### src/rtl/capture_pkg.sv
// capture_pkg: settings shared by the logic-analyser sampler (write side)
// and capture_reader (read side): RAM geometry, the header sync byte and
// the reader state encoding.
package capture_pkg;

    localparam int unsigned CAP_ADDR_W = 17;
    localparam int unsigned CAP_DATA_W = 8;
    localparam int unsigned CAP_DEPTH  = 131072;
    localparam int unsigned LAST_ADDR  = CAP_DEPTH - 1;

    localparam logic [7:0] HDR_SYNC = 8'hA5;

    typedef enum logic [2:0] {
        ST_IDLE,
        ST_WAIT_CAP,
        ST_HEADER,
        ST_READ,
        ST_LATCH,
        ST_SEND,
        ST_FINISH
    } cap_state_t;

endpackage

### src/rtl/capture_reader.sv
// capture_reader: once a capture has filled the sample RAM, reads it from
// address 0 to DEPTH-1 and streams each sample on a valid/ready byte port
// toward the host-link transmitter. One byte every 3 cycles at best
// (READ, LATCH, SEND).
// Build option CAPTURE_READER_HEADER_EN: prefix the stream with the three
// bytes 0xA5, DEPTH[15:8], DEPTH[7:0].
module capture_reader
    import capture_pkg::*;
#(
    parameter int unsigned ADDR_W = CAP_ADDR_W,
    parameter int unsigned DATA_W = CAP_DATA_W,
    parameter int unsigned DEPTH  = CAP_DEPTH
) (
    input  logic              clk_50M,
    input  logic              rst_n,
    input  logic              start,
    input  logic              capture_done,
    output logic              rd_en,
    output logic [ADDR_W-1:0] rd_addr,
    input  logic [DATA_W-1:0] rd_data,
    output logic [DATA_W-1:0] tx_data,
    output logic              tx_valid,
    input  logic              tx_ready,
    output logic              busy,
    output logic              done
);

    localparam logic [ADDR_W-1:0] LAST_IDX = ADDR_W'(DEPTH - 1);

`ifdef CAPTURE_READER_HEADER_EN
    localparam logic [31:0] DEPTH_VEC = 32'(DEPTH);
    logic [1:0]        r_hdr_idx;
`endif

    cap_state_t        r_state;
    logic [ADDR_W-1:0] r_cnt;
    logic              r_rd_en;
    logic [DATA_W-1:0] r_tx_data;
    logic              r_tx_valid;
    logic              r_busy;
    logic              r_done;

    logic              w_hs;
    logic              w_last;

    assign w_hs   = r_tx_valid && tx_ready;
    assign w_last = (r_cnt == LAST_IDX);

    // The counter doubles as the read address; it only changes while rd_en is low.
    assign rd_en    = r_rd_en;
    assign rd_addr  = r_cnt;
    assign tx_data  = r_tx_data;
    assign tx_valid = r_tx_valid;
    assign busy     = r_busy;
    assign done     = r_done;

    // Dump sequencer: every output is a register updated on the state transition.
    always_ff @(posedge clk_50M) begin
        if (!rst_n) begin
            r_state    <= ST_IDLE;
            r_cnt      <= '0;
            r_rd_en    <= 1'b0;
            r_tx_data  <= '0;
            r_tx_valid <= 1'b0;
            r_busy     <= 1'b0;
            r_done     <= 1'b0;
`ifdef CAPTURE_READER_HEADER_EN
            r_hdr_idx  <= '0;
`endif
        end else begin
            case (r_state)
                ST_IDLE: begin
                    if (start) begin
                        r_state <= ST_WAIT_CAP;
                        r_busy  <= 1'b1;
                        r_cnt   <= '0;
                    end
                end
                ST_WAIT_CAP: begin
                    if (capture_done) begin
`ifdef CAPTURE_READER_HEADER_EN
                        r_state    <= ST_HEADER;
                        r_tx_data  <= DATA_W'(HDR_SYNC);
                        r_tx_valid <= 1'b1;
                        r_hdr_idx  <= '0;
`else
                        r_state <= ST_READ;
                        r_rd_en <= 1'b1;
`endif
                    end
                end
`ifdef CAPTURE_READER_HEADER_EN
                ST_HEADER: begin
                    if (w_hs) begin
                        if (r_hdr_idx == 2'd2) begin
                            r_tx_valid <= 1'b0;
                            r_rd_en    <= 1'b1;
                            r_state    <= ST_READ;
                        end else begin
                            r_hdr_idx <= r_hdr_idx + 2'd1;
                            r_tx_data <= (r_hdr_idx == 2'd0) ? DATA_W'(DEPTH_VEC[15:8])
                                                             : DATA_W'(DEPTH_VEC[7:0]);
                        end
                    end
                end
`endif
                ST_READ: begin
                    r_rd_en <= 1'b0;
                    r_state <= ST_LATCH;
                end
                ST_LATCH: begin
                    r_tx_data  <= rd_data;
                    r_tx_valid <= 1'b1;
                    r_state    <= ST_SEND;
                end
                ST_SEND: begin
                    if (w_hs) begin
                        r_tx_valid <= 1'b0;
                        if (w_last) begin
                            r_busy  <= 1'b0;
                            r_done  <= 1'b1;
                            r_state <= ST_FINISH;
                        end else begin
                            r_cnt   <= r_cnt + ADDR_W'(1);
                            r_rd_en <= 1'b1;
                            r_state <= ST_READ;
                        end
                    end
                end
                ST_FINISH: begin
                    r_done  <= 1'b0;
                    r_state <= ST_IDLE;
                end
                default: r_state <= ST_IDLE;
            endcase
        end
    end

endmodule
### config.mk
export PLATFORM = ihp-sg13g2
export DESIGN_NAME = capture_reader
export DESIGN_NICKNAME = d
export VERILOG_FILES = /design/src/rtl/capture_pkg.sv /design/src/rtl/capture_reader.sv
export SDC_FILE = /design/constraint.sdc
export NUM_CORES = 1
export LEC_CHECK = 0
export ABC_CLOCK_PERIOD_IN_PS = 3400
export BUFFER_PORTS_ARGS = -buffer_cell sg13g2_buf_2
export CORE_ASPECT_RATIO = 0.9
export CORE_MARGIN = 20
export CORE_UTILIZATION = 25
export CTS_CLUSTER_DIAMETER = 40
export DETAILED_ROUTE_END_ITERATION = 10
export GPL_TIMING_DRIVEN = 1
export PLACE_DENSITY = 0.5
export SLEW_MARGIN = 10
export SYNTH_ARGS = -nofsm -noshare
export SYNTH_HDL_FRONTEND = slang
export SYNTH_SLANG_ARGS = --single-unit
### constraint.sdc
create_clock -name clk_50M -period 3.4 [get_ports clk_50M]
set_input_delay 0.68 -clock clk_50M [delete_from_list [all_inputs] [get_ports clk_50M]]
set_output_delay 0.68 -clock clk_50M [all_outputs]
set_load 0.01 [all_outputs]
==> flow_summary.json <==
{
  "drc": 0,
  "postCtsSetupRepairBufs": 0,
  "wl_metal4_um": 34,
  "r2r_start": "r_state[0]",
  "hp-class": "flip-flop to flip-flop",
  "p_leak_nw": 554.4,
  "wl_per_cell_um": 24.15,
  "synthCells": 217,
  "reg2reg_slack_ns": 1.81,
  "crit_type": "primary input to flip-flop",
  "cts_resized": 0,
  "grt_usage": 0.04356,
  "drt-initial-drc-count": 80,
  "p_per_area_nw_per_um2": 184.1,
  "dpl-instance-area_um2": 3866,
  "tightest_slew_ns": 0.3776,
  "worstPathArrival_ns": 1.76,
  "relSlewSlack": 0.8494,
  "io_pins": 42,
  "slew_violations": 0,
  "die_h_um": 149.2,
  "dp_hpwl_um": 5693,
  "grt_max_degree": 9,
  "max_freq_mhz": 603.4,
  "path_clk_slew_ns": 0.04,
  "run_status": "finished clean",
  "fin_area_um2": 3997,
  "hold_depth": 2,
  "overflow": 0,
  "area_growth_pct": 20.71,
  "holdPathEnd": "rd_en",
  "die_w_um": 161.3,
  "vias": 1681,
  "coreArea_um2": 12800,
  "io_buffers": 41,
  "initial_core_util": 0.2586,
  "ys_types": 30,
  "dieArea_um2": 24060,
  "insertion_delay_ns": 0.23,
  "cts-root-buf": "buf_4",
  "fin_nets": 314,
  "postSynthAreaPerCell_um2": 15.26,
  "worstPathMaxFanout": 8,
  "rsz0062_at_grt": "no",
  "holdBufCountCts": 0,
  "cts_buffers": 9,
  "end_kind": "flip-flop",
  "drtAntennaViolNets": 0,
  "grt_first_pass_wirelength_um": 11480,
  "grt_pass1_vias": 1856,
  "antenna_found_initial": 0,
  "yosysWarnings": 1,
  "gp_congestion": 0.4930,
  "htreeDepth": 3,
  "syn_area_um2": 3311,
  "hp-start": "rd_en",
  "start_kind": "primary input",
  "finalWirelength_um": 7221,
  "cp.required_ns": 3.50,
  "metal2_length_um": 3820,
  "clock_sinks": 32,
  "first_pass_iters": 4,
  "ir_drop_uv": 1788,
  "skew_ns": 0.005510,
  "drv_fanout": 0,
  "avgViaCountPerCell": 5.622,
  "yosysSeqAreaShare": 0.4734,
  "ys_seq_elements": 32,
  "antenna_cells": 0,
  "drv_cap": 0,
  "metal3_length_um": 3367,
  "hold_violations": 0,
  "cts_tree": "built",
  "tap_cells": 0,
  "timing.rr.end": "rd_addr[12]",
  "clockBufferDepth": 2,
  "finalSetupViolCount": 0,
  "setup_tns_ns": 0,
  "ff2ff_path_depth": 7,
  "timing.final.crit_share": 0.4874,
  "layout-drive-gt1-share": 0.1839,
  "period_needed_ns": 1.657,
  "std_cell_rows": 28
}
==> cell usage after synthesis <==
library cell  instances  area, µm²
a21o_1                5      63.50
a21oi_1              24      217.7
a21oi_2               3      43.55
a221oi_1              6      87.09
a22oi_1               2      21.70
and2_1                5      45.36
and3_1                1      12.70
and4_1                5      72.58
buf_1                 7      50.80
buf_2                 1      9.072
buf_4                 2      29.03
buf_8                 2      47.17
dfrbpq_1             32       1568
inv_1                15      81.65
mux2_1                1      18.14
nand2_1              21      152.4
nand2b_1             11      99.79
nand3_1              13      117.9
nand3b_1              4      50.80
nand4_1               5      54.43
nor2_1               16      116.1
nor2b_1               3      27.22
nor2b_2               1      12.70
nor3_1                9      81.65
nor4_1                4      43.55
nor4_2                1      21.77
o21ai_1              14      127.0
or2_1                 2      18.14
or3_1                 1      12.70
tiehi                 1      7.258
==> cells in the final DEF, fill, tap and decap left out <==
cell type / synthesis / routed
nand2_1: 21 / 21
buf_2: 1 / 41
a221oi_1: 6 / 6
nor4_2: 1 / 1
o21ai_1: 14 / 14
a22oi_1: 2 / 2
nand3_1: 13 / 13
nand2b_1: 11 / 11
nand4_1: 5 / 5
and2_1: 5 / 5
and3_1: 1 / 1
nor2_1: 16 / 16
nor4_1: 4 / 4
or3_1: 1 / 1
dfrbpq_1: 32 / 32
tiehi: 1 / 32
a21oi_2: 3 / 3
nor3_1: 9 / 9
a21o_1: 5 / 5
or2_1: 2 / 2
and4_1: 5 / 5
a21oi_1: 24 / 24
inv_1: 15 / 15
buf_1: 7 / 13
buf_4: 2 / 9
mux2_1: 1 / 1
nand3b_1: 4 / 4
nor2b_2: 1 / 1
nor2b_1: 3 / 3
==> worst max path at each step <==
stage | from | end | slack (ns) | cells past startpoint
5_1_grt | tx_ready | rd_addr[12] | 1.68 | 7
3_3_place_gp | tx_ready | rd_addr[6] | 1.54 | 7
3_5_place_dp | tx_ready | rd_addr[6] | 1.51 | 7
4_1_cts | tx_ready | rd_addr[12] | 1.76 | 7
6_report | tx_ready | rd_addr[12] | 1.74 | 7
2_1_floorplan | tx_ready | rd_addr[6] | 1.91 | 6
==> sequential cells by signal (all words and copies together) (netlist names) <==
name / count
rd_addr: 17
tx_data: 8
done: 1
busy: 1
rd_en: 1
r_state: 3
tx_valid: 1
==> per-stage QoR <==
stage / util / hold slack, ns / power, W / setup WS (ns) / cells
floorplan: - / 0.2921 / 0.0005444 / 1.913 / 248
global placement: 0.3020 / 0.2906 / 0.0005557 / 1.541 / 290
detailed placement: 0.3020 / 0.2839 / 0.0005558 / 1.509 / 290
CTS: 0.3122 / 0.2952 / 0.0007440 / 1.759 / 299
global route: 0.3122 / 0.3102 / 0.0007688 / 1.684 / 299
finish: 0.3122 / 0.2872 / 0.0007360 / 1.743 / 299
==> power by group <==
group,internal (W),total (W),switching [W]
Sequential,0.000514,0.000516,0.00000213
Combinational,0.0000122,0.0000343,0.0000221
Clock,0.0000965,0.000185,0.0000884
==> per-layer routing <==
| layer | global-route usage | share of wire | vias to the layer above |
|---|---|---|---|
| Metal1 | - | - | 926 |
| Metal2 | 0.1055 | 0.53 | 751 |
| Metal3 | 0.07285 | 0.47 | 4 |
| Metal4 | 0 | 0.0047 | 0 |
| Metal5 | 0 | 0 | - |
==> cell type report <==
type | count | area [µm²]
Clock buffer | 9 | 130.6
Fill cell | 897 | 8805
Inverter | 15 | 81.65
Multi-Input combinational cell | 157 | 1519
Sequential cell | 32 | 1568
Tie cell | 32 | 232.2
Timing Repair Buffer | 54 | 466.3
==> cell families (layout without fill, tap and decap cells) <==
group,Yosys count,after routing,share of synthesized area
and+or+nand+nor,102,102,0.2838
DFF,32,32,0.4734
AOI/OAI and AO/OA,54,54,0.1693
muxes,1,1,0.005480
other,1,32,0.002192
buffers and inverters,27,78,0.06575
==> critical path, stage by stage <==
cell and delay, ns:
buf_2 0.06, and2_1 0.11, nand2_1 0.08, a221oi_1 0.36, buf_1 0.26, a21o_1 0.15, a21oi_1 0.05
Note: power is estimated with default switching activity, not from simulation.
